[config.mk]
export PLATFORM = ihp-sg13g2
export DESIGN_NAME = booth_seq_mul
export DESIGN_NICKNAME = d
export VERILOG_FILES = /design/src/rtl/booth_pkg.sv /design/src/rtl/booth_pp_gen.sv /design/src/rtl/booth_seq_mul.sv
export SDC_FILE = /design/constraint.sdc
export NUM_CORES = 1
export LEC_CHECK = 0
export BUFFER_PORTS_ARGS = -buffer_cell sg13g2_buf_1
export CAP_MARGIN = 20
export CORE_ASPECT_RATIO = 1.5
export CORE_UTILIZATION = 35
export CTS_CLUSTER_DIAMETER = 50
export DETAILED_ROUTE_END_ITERATION = 10
export GPL_TIMING_DRIVEN = 0
export PLACE_DENSITY_LB_ADDON = 0.2
export SETUP_SLACK_MARGIN = 0.4
export SLEW_MARGIN = 15
export SYNTH_ARGS = -nofsm -noshare
export SYNTH_HDL_FRONTEND = slang
export SYNTH_SLANG_ARGS = --single-unit
[constraint.sdc]
create_clock -name clk -period 2.86 [get_ports clk]
set_input_delay 0.143 -clock clk [delete_from_list [all_inputs] [get_ports clk]]
set_output_delay 0.143 -clock clk [all_outputs]
set_load 0.02 [all_outputs]
[src/rtl/booth_pkg.sv]
// booth_pkg: shared types and helpers for the
// iterative radix-4 Booth multiplier.
package booth_pkg;

  typedef enum logic [1:0] {
    IDLE,
    BUSY,
    DONE
  } state_t;

  // Magnitude select of one Booth digit.
  localparam logic [1:0] MAG_0 = 2'd0;
  localparam logic [1:0] MAG_1 = 2'd1;
  localparam logic [1:0] MAG_2 = 2'd2;

  typedef struct packed {
    logic       neg;
    logic [1:0] mag;
  } digit_t;

  function automatic int booth_digits(input int w);
    return w / 2 + 1;
  endfunction

  // Radix-4 recoding of a 3-bit overlapping window.
  // 3'b111 is a zero digit, not a negative one.
  function automatic digit_t booth_enc(input logic [2:0] win);
    digit_t d;
    d = '{neg: 1'b0, mag: MAG_0};
    unique case (win)
      3'b000, 3'b111: d = '{neg: 1'b0, mag: MAG_0};
      3'b001, 3'b010: d = '{neg: 1'b0, mag: MAG_1};
      3'b011:         d = '{neg: 1'b0, mag: MAG_2};
      3'b100:         d = '{neg: 1'b1, mag: MAG_2};
      3'b101, 3'b110: d = '{neg: 1'b1, mag: MAG_1};
    endcase
    return d;
  endfunction

endpackage

[src/rtl/booth_pp_gen.sv]
// booth_pp_gen: one radix-4 Booth partial product
// as a one's-complement word plus a carry-in bit.
import booth_pkg::*;

module booth_pp_gen #(
  parameter int W = 7
) (
  input  logic [W:0]   a_ext,
  input  logic [2:0]   win,
  output logic [W+1:0] gen,
  output logic         neg
);

  digit_t       d;
  logic [W+1:0] mag;

  // Select 0, A or 2A, invert for negative digits.
  always_comb begin
    d   = booth_enc(win);
    mag = '0;
    unique case (d.mag)
      MAG_1:   mag = {a_ext[W], a_ext};
      MAG_2:   mag = {a_ext, 1'b0};
      default: mag = '0;
    endcase
    gen = d.neg ? ~mag : mag;
    neg = d.neg;
  end

endmodule

[src/rtl/booth_seq_mul.sv]
// booth_seq_mul: sequential radix-4 Booth multiplier,
// one digit per clock, valid/ready on both sides.
import booth_pkg::*;

module booth_seq_mul #(
  parameter int W = 7
) (
  input  logic           clk,
  input  logic           rst,
  input  logic           in_valid,
  output logic           in_ready,
  input  logic [W-1:0]   a,
  input  logic [W-1:0]   b,
  input  logic           mode,
  output logic           out_valid,
  input  logic           out_ready,
  output logic [2*W-1:0] p
);

  localparam int D  = booth_digits(W);
  localparam int CW = $clog2(D + 1);
  localparam int SW = 2 * D + 1;
  localparam int AW = 2 * W + 2;

  state_t          state;
  logic [CW-1:0]   cnt;
  logic [AW-1:0]   acc;
  logic [W:0]      a_ext;
  logic [SW-1:0]   sr;

  logic [W:0]      a_x;
  logic [2*D-1:0]  b_x;
  logic [W+1:0]    gen;
  logic            neg;
  logic [AW-1:0]   addend;
  logic [AW-1:0]   acc_nx;
  logic            accept;

  assign in_ready = (state == IDLE) ||
                    (state == DONE && out_ready);
  assign accept   = in_valid && in_ready;

  assign a_x = {mode & a[W-1], a};
  assign b_x = {{(2*D-W){mode & b[W-1]}}, b};

  booth_pp_gen #(.W(W)) u_pp (
    .a_ext (a_ext),
    .win   (sr[2:0]),
    .gen   (gen),
    .neg   (neg)
  );

  // Weight the current partial product by 4^cnt.
  always_comb begin
    addend = ({{W{gen[W+1]}}, gen} + AW'(neg))
             << (2 * cnt);
    acc_nx = acc + addend;
  end

  // FSM, operand latch, digit loop and result register.
  always_ff @(posedge clk) begin
    if (rst) begin
      state     <= IDLE;
      cnt       <= '0;
      acc       <= '0;
      a_ext     <= '0;
      sr        <= '0;
      out_valid <= 1'b0;
      p         <= '0;
    end else if (accept) begin
      state     <= BUSY;
      a_ext     <= a_x;
      sr        <= {b_x, 1'b0};
      acc       <= '0;
      cnt       <= '0;
      out_valid <= 1'b0;
    end else begin
      unique case (state)
        BUSY: begin
          acc <= acc_nx;
          sr  <= SW'($signed(sr) >>> 2);
          cnt <= cnt + 1'b1;
          if (cnt == CW'(D - 1)) begin
            state     <= DONE;
            out_valid <= 1'b1;
            p         <= acc_nx[2*W-1:0];
          end
        end
        DONE: begin
          if (out_ready) begin
            state     <= IDLE;
            out_valid <= 1'b0;
          end
        end
        default: ;
      endcase
    end
  end

endmodule

==> results.json, run 1 <==
{
  "grt-busiest-layer": "Metal2",
  "antenna_found_initial": 0,
  "synth_warnings": 1,
  "use_metal3_pct": 8.63,
  "finalSetupViolCount": 0,
  "fin_util_pct": 43.5,
  "fp.dieW_microns": 152,
  "cp_slowest_cell": "dfrbpq_2",
  "layout-drive-gt1-share_pct": 13.9,
  "clockBufferDepth": 2,
  "dr.pass1.iters": 5,
  "final_common_cell": "buf_1",
  "worst_pin_slew_ns": 0.458,
  "wl_per_cell_microns": 23.7,
  "worstSetupPathType": "reg -> reg",
  "root_buffer": "buf_8",
  "antenna_left": 0,
  "die_area_sq_um": 32200,
  "grt_pass1_vias": 3984,
  "cts_made_buffers": 9,
  "synthFlopType": "dfrbpq_1",
  "synth_cells": 529,
  "syn_area_sq_um": 7240,
  "worst_setup_path_start_kind": "flop",
  "cp-end-kind": "flop",
  "avgViaCountPerCell": 5.90,
  "rows": 46,
  "track_usage_pct": 7.02,
  "core-area_sq_um": 20400,
  "port_buffers": 34,
  "irDropWorstVdd_v": 0.00517,
  "grt_pass1_wl_microns": 25700,
  "vias": 4115,
  "taps": 0,
  "maxCapViolCount": 0,
  "worstPathCellList": "buf_8 > buf_16 > and2_2 > a22oi_1 > a221oi_1 > buf_4 > and4_1 > buf_8 > a221oi_1 > a22oi_1 > nand2b_1 > a221oi_1 > a21o_2 > nor4_2 > buf_1 > nor3_2 > a21oi_2 > nor4_2 > buf_2 > a21oi_2 > mux2_1",
  "wl_microns": 16500,
  "ios": 35,
  "drv_fanout": 0,
  "grt_overflow": 0,
  "synthToLayoutAreaGrowth_pct": 22.5,
  "avgSynthCellArea_sq_um": 13.7,
  "ys_seq_elements": 50,
  "cts-htree-levels": 3,
  "cts.sinks": 50,
  "cts_tree": "built",
  "hold_slack_ns": 0.134,
  "fin_crit_ns": 2.76,
  "fin_setup_tns_ns": 0,
  "cts_hold_buf": 0,
  "gr-usage-metal2_pct": 20.7,
  "grt_max_degree": 9,
  "antenna_cells": 0,
  "ys_seq_area_share_pct": 33.9,
  "maxSlewHeadroom_pct": 81.7,
  "start_util_pct": 35.5,
  "final_nets": 713,
  "cp.required_ns": 2.93,
  "drt_iter0_markers": 286,
  "crit_fanout": 7,
  "slowest_delay_ns": 0.20,
  "clk_latency_ns": 0.18,
  "p_leak_nw": 750,
  "fin_skew_ns": 0.00901,
  "synth_cell_types": 40,
  "p_per_area_nw_per_um2": 194,
  "max_freq_mhz": 362,
  "holdCritStartpoint": "a[2]",
  "clk_pin_slew_ns": 0.04,
  "dp_hpwl_microns": 12700,
  "drv_slew": 0,
  "rsz0062_at_grt": "true",
  "final_cell_mix": "105 x buf_1, 79 x nand2_1, 50 x tiehi, 47 x dfrbpq_1, 44 x a21oi_1",
  "period_share_pct": 96.5,
  "die_h_microns": 211,
  "status": "complete, no violations",
  "place_congestion": 0.482,
  "crit_start": "sr[0]",
  "final-hold-violation-count": 0,
  "drcViolationCount": 0,
  "cpMostUsedCell": "a221oi_1",
  "r2r_start": "sr[0]",
  "cp.arrival_ns": 2.83,
  "hold_path.class": "in -> reg",
  "use_metal4_pct": 0.369
}
-- layout make-up --
type	instances	area [sq um]
fill	1318	11500
multi-input combinational	417	4230
sequential	50	2450
timing repair buffer	105	922
buffer	41	543
tie	50	363
clock buffer	9	212
inverter	20	109
clock inverter	6	32.7
-- flip-flops by register name (all words and copies together) (netlist names) --
register,flops
cnt,3
state,1
acc,14
a_ext,8
p,14
out_valid,1
sr,9
-- cell usage after synthesis (14+ instances only) --
master,number,area (sq um)
inv_1,20,109
a22oi_1,17,184
and2_1,19,172
o21ai_1,26,236
nand3_1,29,263
a21oi_1,47,426
buf_1,24,174
nor2_1,44,319
xnor2_1,27,392
nor3_1,14,127
nand2_1,80,581
dfrbpq_1,50,2450
-- metrics by stage --
stage / cell area (sq um) / setup WS [ns] / instances / power (mW)
final: 8870 / 0.101 / 698 / 1.72
after detailed placement: 8030 / -0.342 / 638 / 1.26
after global routing: 8870 / -0.0855 / 698 / 1.79
after floorplan: 7590 / 0.401 / 578 / 1.19
after CTS: 8720 / 0.157 / 687 / 1.73
after global placement: 7840 / -0.0493 / 612 / 1.25
-- metal layers --
| metal | up-vias | part of all wire, % | wire (microns) |
|---|---|---|---|
| Metal5 | - | 0 | 0 |
| Metal4 | 0 | 7.3 | 1210 |
| Metal3 | 155 | 35 | 5730 |
| Metal2 | 1829 | 58 | 9580 |
| Metal1 | 2131 | - | - |
-- worst paths after layout --
kind	depth (start not counted)	slack, ns	endpoint
setup reg to reg	21	0.10	acc[13]
setup / recovery	21	0.10	acc[13]
hold reg to reg	2	0.30	p[6]
hold / removal	3	0.13	a_ext[2]
-- cell families after synthesis --
group                  share of synthesized area (%)
buffers and inverters                           8.53
AO/OA/AOI/OAI                                   16.8
XOR/XNOR                                        7.62
AND/OR/NAND/NOR                                 31.3
multiplexers                                    1.78
flip-flops                                      33.9
other                                          0.100
-- power breakdown --
group / internal (mW) / switching [mW]
Clock: 0.238 / 0.199
Combinational: 0.130 / 0.171
Sequential: 0.973 / 0.0112
Total: 1.34 / 0.381
-- what timing repair did --
item / CTS / global route
resized for setup: 32 / 15
setup buffers: 34 / 11
pin swaps: 35 / 33
endpoints found under the setup margin: 17 / 16
-- critical path: cells and delay by family (launching register included) --
family | cells | cell delay (ns)
buf+inv | 6 | 0.59
compound gates | 8 | 0.95
simple gates | 6 | 0.73
flops | 1 | 0.20
mux | 1 | 0.15
Note: power is estimated with default switching activity, not from simulation.
==> inputs of run 2 (changes only) <==
--- a/config.mk
+++ b/config.mk
@@ -12,7 +12,6 @@
 export CTS_CLUSTER_DIAMETER = 50
 export DETAILED_ROUTE_END_ITERATION = 10
 export GPL_TIMING_DRIVEN = 0
-export PLACE_DENSITY_LB_ADDON = 0.2
 export SETUP_SLACK_MARGIN = 0.4
 export SLEW_MARGIN = 15
 export SYNTH_ARGS = -nofsm -noshare
==> results.json, run 2 (synthesized netlist as in run 1, its figures left out) <==
{
  "cts_tree": "built",
  "p_total_mw": 1.75,
  "final_common_cell": "buf_1",
  "port_buffers": 34,
  "wl_per_cell_microns": 23.0,
  "crit_fanout": 8,
  "max_freq_mhz": 344,
  "die_h_microns": 211,
  "pwr-share-seq_pct": 56.2,
  "maxSlewHeadroom_pct": 78.3,
  "p_sw_share_pct": 22.5,
  "cts_hold_buf": 0,
  "cp-end-kind": "flop",
  "rsz0062_at_grt": "true",
  "fin_util_pct": 46.3,
  "cp.arrival_ns": 2.96,
  "violations": "setup timing",
  "worst_pin_slew_ns": 0.543,
  "irDropWorstVdd_v": 0.00290,
  "p_int_mw": 1.36,
  "layout-drive-gt1-share_pct": 15.8,
  "cpMostUsedCell": "buf_16",
  "die_area_sq_um": 32200,
  "dp_hpwl_microns": 12200,
  "antenna_cells": 0,
  "clk_latency_ns": 0.18,
  "fillCellCount": 1245,
  "fin_crit_ns": 2.90,
  "fin_cells": 752,
  "avgViaCountPerCell": 5.99,
  "status": "complete, but fails checks",
  "grt_pass1_vias": 4116,
  "drcViolationCount": 0,
  "finalSetupViolCount": 4,
  "p_sw_mw": 0.394,
  "timing.final.ws_setup_ns": -0.0444,
  "combPwrFrac_pct": 18.9,
  "cts.sinks": 50,
  "drt_iter0_markers": 293,
  "power_frac_clock_pct": 24.9,
  "cp.required_ns": 2.92,
  "fp.dieW_microns": 152,
  "worstSetupPathType": "reg -> reg",
  "ios": 35,
  "cts_made_buffers": 9,
  "fin_setup_tns_ns": -0.110,
  "antenna_found_initial": 0,
  "drv_fanout": 0,
  "cts-htree-levels": 3,
  "final-hold-violation-count": 0,
  "multiInputGateArea_sq_um": 4290,
  "place_congestion": 0.484,
  "vias": 4507,
  "worst_setup_path_start_kind": "flop",
  "grt_pass1_wl_microns": 26400,
  "grt_overflow": 0,
  "taps": 0,
  "antenna_left": 0,
  "clockBufferDepth": 2,
  "hold_slack_ns": 0.134,
  "maxCapViolCount": 0,
  "regArea_sq_um": 2450,
  "root_buffer": "buf_8",
  "worstPathCellList": "buf_8 > buf_16 > buf_4 > buf_16 > buf_16 > and2_1 > a22oi_1 > a21o_1 > nand4_1 > buf_1 > buf_1 > nand2_1 > nand3_1 > a221oi_1 > nand2b_2 > a21o_2 > nor4_2 > or3_2 > o21ai_1 > a21o_1 > nand3_1 > mux2_1",
  "p_leak_nw": 735,
  "dp.cells": 638,
  "synthToLayoutAreaGrowth_pct": 30.2,
  "final_cell_mix": "149 x buf_1, 77 x nand2_1, 50 x tiehi, 47 x dfrbpq_1",
  "period_share_pct": 102,
  "wl_microns": 17300,
  "top_regs": "acc: 14 flops, p: 14 flops, sr: 9 flops",
  "start_util_pct": 35.5,
  "fin_skew_ns": 0.00773,
  "grt_max_degree": 9,
  "hold_path.class": "in -> reg",
  "p_per_area_nw_per_um2": 186,
  "slowest_delay_ns": 0.23,
  "track_usage_pct": 7.13,
  "cp_slowest_cell": "or3_2",
  "core-area_sq_um": 20400,
  "rows": 46,
  "dr.pass1.iters": 5,
  "clk_pin_slew_ns": 0.04,
  "final_nets": 767,
  "drv_slew": 0
}
[run 2: cell types whose count changed in the layout (fill, tap and decap cells not counted)]
cell | before | now
nand2_1 | 79 | 77
buf_8 | 22 | 25
a21oi_2 | 9 | 14
buf_2 | 19 | 25
nor3_2 | 6 | 9
nor2_2 | 4 | 6
nor2_1 | 41 | 39
a21oi_1 | 44 | 39
buf_16 | 3 | 4
nand2_2 | 4 | 6
buf_1 | 105 | 149
nor3_1 | 9 | 6
[run 2: cell type report]
type | count | share of cell area, %
plain buffers | 41 | 6.09
clock buffers | 9 | 2.25
clock inverters | 6 | 0.347
inverters | 20 | 1.16
multi-input cells | 417 | 45.6
flip-flops and latches | 50 | 26.1
tie cells | 50 | 3.85
repair buffers | 159 | 14.7
[run 2: path summary, 6_finish.rpt]
check	end	start	slack [ns]	cells after the start
setup / recovery	acc[12]	sr[0]	-0.04	22
hold / removal	a_ext[1]	a[1]	0.13	3
setup reg to reg	acc[12]	sr[0]	-0.04	22
hold reg to reg	p[4]	p[4]	0.30	2
[run 2: critical path, delay by kind of cell, from the launching register on]
family          cells  cell delay, ns
simple gates        8            0.97
compound gates      6            0.91
buf+inv             7            0.57
flops               1            0.19
mux                 1            0.15
[run 2: power by group through the flow]
stage          Combinational [mW]  Clock, mW  Sequential (mW)
2_1_floorplan               0.199          0            0.990
6_report                    0.332      0.437            0.985
5_1_grt                     0.362      0.471            0.985
4_1_cts                     0.306      0.448            0.984
3_3_place_gp                0.253          0            0.992
3_5_place_dp                0.267          0            0.993
[run 2: metal layers]
metal / up-vias / wire (microns) / GRT usage (%)
Metal2: 2026 / 9730 / 20.8
Metal4: 0 / 1720 / 0.810
Metal5: - / 0 / 0
Metal1: 2239 / - / -
Metal3: 242 / 5890 / 8.56
[run 2: what timing repair did]
| item | 4_1_cts | 5_1_grt |
|---|---|---|
| pin swaps | 50 | 49 |
| setup buffers | 78 | 21 |
| setup endpoints to repair | 15 | 19 |
| hold endpoints to repair | 0 | 0 |
| resized for setup | 39 | 32 |
[run 2: per-stage QoR]
| stage | cell area [sq um] | setup slack, ns |
|---|---|---|
| after detailed placement | 8030 | -0.256 |
| after floorplan | 7590 | 0.401 |
| after CTS | 9090 | 0.177 |
| after global routing | 9420 | -0.173 |
| final | 9420 | -0.0444 |
| after global placement | 7840 | -0.0307 |
==> inputs of run 3 (changes only) <==
==> constraint.sdc (replaced) <==
create_clock -name clk -period 2.8 [get_ports clk]
set_input_delay 0.14 -clock clk [delete_from_list [all_inputs] [get_ports clk]]
set_output_delay 0.14 -clock clk [all_outputs]
set_load 0.02 [all_outputs]
==> results.json, run 3 (synthesized netlist as in run 1, its figures left out) <==
{
  "clk_pin_slew_ns": 0.03,
  "worstPathCellList": "buf_8 > buf_16 > buf_16 > buf_16 > and2_1 > a22oi_1 > a21o_1 > nand4_1 > o21ai_1 > nand3_1 > a221oi_1 > nand2b_2 > a21o_2 > nor4_2 > buf_1 > nor3_2 > buf_1 > a21oi_2 > nor4_2 > a21oi_2 > mux2_1",
  "rrSetupSlack_ns": 0.007,
  "cts_hold_buf": 0,
  "cp_slowest_cell": "nor4_2",
  "worstSetupPathType": "reg -> reg",
  "cp.arrival_ns": 2.85,
  "rsz0062_at_grt": "true",
  "root_buffer": "buf_8",
  "dr.pass1.iters": 4,
  "top_regs": "acc: 14 flops, p: 14 flops, sr: 9 flops",
  "avgViaCountPerCell": 5.99,
  "fin_skew_ns": 0.00711,
  "final_cell_mix": "124 x buf_1, 78 x nand2_1, 50 x tiehi, 47 x dfrbpq_1, 43 x a21oi_1",
  "cp_top_family": "simple AND/OR/NAND/NOR gates",
  "holdCritStartpoint": "a[2]",
  "r2r_start": "sr[0]",
  "track_usage_pct": 7.04,
  "drcViolationCount": 0,
  "core-area_sq_um": 20400,
  "status": "complete, no violations",
  "grt_max_degree": 9,
  "period_share_pct": 99.8,
  "maxCapViolCount": 0,
  "final-hold-violation-count": 0,
  "fin_cells": 717,
  "drv_fanout": 0,
  "antenna_cells": 0,
  "crit_start": "sr[0]",
  "grt_pass1_wl_microns": 26200,
  "clk_latency_ns": 0.18,
  "hold_path.class": "in -> reg",
  "wl_metal4_microns": 1410,
  "fillCellCount": 1307,
  "fin_setup_tns_ns": 0,
  "final_nets": 732,
  "die_area_sq_um": 32200,
  "dp_hpwl_microns": 12300,
  "fin_util_pct": 44.9,
  "wl_per_cell_microns": 23.3,
  "vias": 4297,
  "layout-drive-gt1-share_pct": 14.4,
  "fp.dieW_microns": 152,
  "place_congestion": 0.486,
  "dp.cells": 638,
  "final_common_cell": "buf_1",
  "fin_crit_ns": 2.79,
  "cts_tree": "built",
  "antenna_found_initial": 0,
  "antenna_left": 0,
  "p_total_mw": 1.78,
  "irDropWorstVdd_v": 0.00285,
  "worst_pin_slew_ns": 0.342,
  "slowest_delay_ns": 0.22,
  "max_freq_mhz": 358,
  "cts.sinks": 50,
  "ios": 35,
  "drv_slew": 0,
  "die_h_microns": 211,
  "p_per_area_nw_per_um2": 194,
  "taps": 0,
  "cts-htree-levels": 3,
  "cp-end-kind": "flop",
  "cp.required_ns": 2.86,
  "crit_fanout": 6,
  "crit_buf_inv": 6,
  "drt_iter0_markers": 210,
  "cts_made_buffers": 9,
  "p_leak_nw": 740,
  "cpMostUsedCell": "buf_16",
  "worst_setup_path_start_kind": "flop",
  "rows": 46,
  "synthToLayoutAreaGrowth_pct": 26.4,
  "grt_pass1_vias": 4073,
  "maxSlewHeadroom_pct": 86.3,
  "grt_overflow": 0,
  "metal3_length_microns": 5760,
  "hold_slack_ns": 0.129,
  "start_util_pct": 35.5,
  "port_buffers": 34,
  "drt-metal2-wl_microns": 9540,
  "finalSetupViolCount": 0,
  "wl_microns": 16700,
  "clockBufferDepth": 2
}
run 3: path summary, 6_finish.rpt:
| check | to | cells after the start |
|---|---|---|
| min reg2reg | p[5] | 2 |
| min | a_ext[2] | 3 |
| max | acc[13] | 21 |
| max reg2reg | acc[13] | 21 |
run 3: power breakdown:
group	internal, mW	switching (mW)
clock network	0.243	0.198
registers	0.994	0.0120
logic	0.146	0.183
run 3: metal layers:
metal	share of wire, %	vias up	GRT usage, %
Metal1	-	2170	-
Metal2	57	1944	19.8
Metal3	34	183	8.89
Metal4	8.4	0	0.994
Metal5	0	-	0
run 3: per-stage QoR:
stage          instance area, sq um  setup slack [ns]
6_report                       9140           0.00683
5_1_grt                        9140            -0.195
4_1_cts                        8910             0.137
3_5_place_dp                   8040            -0.178
3_3_place_gp                   7850           -0.0155
2_1_floorplan                  7600             0.367
run 3: area by class of cell:
type / count / area [sq um] / share of cell area, %
Timing Repair Buffer: 124 / 1130 / 12.3
Buffer: 41 / 579 / 6.33
Clock buffer: 9 / 212 / 2.32
Clock inverter: 6 / 32.7 / 0.357
Tie cell: 50 / 363 / 3.97
Sequential cell: 50 / 2450 / 26.9
Multi-Input combinational cell: 417 / 4270 / 46.7
Inverter: 20 / 109 / 1.19
run 3: worst reg2reg max path, delay by kind of cell, from the launching register on:
family | cells | stage delay, ns
buffers and inverters | 6 | 0.49
multiplexers | 1 | 0.15
AND/OR/NAND/NOR | 7 | 0.96
flip-flops | 1 | 0.20
AO/OA/AOI/OAI | 7 | 0.89
run 3: repair_timing:
action,in CTS,in global routing
pin swaps,44,37
endpoints found under the setup margin,17,17
gates resized for setup,38,19
setup buffers,46,18
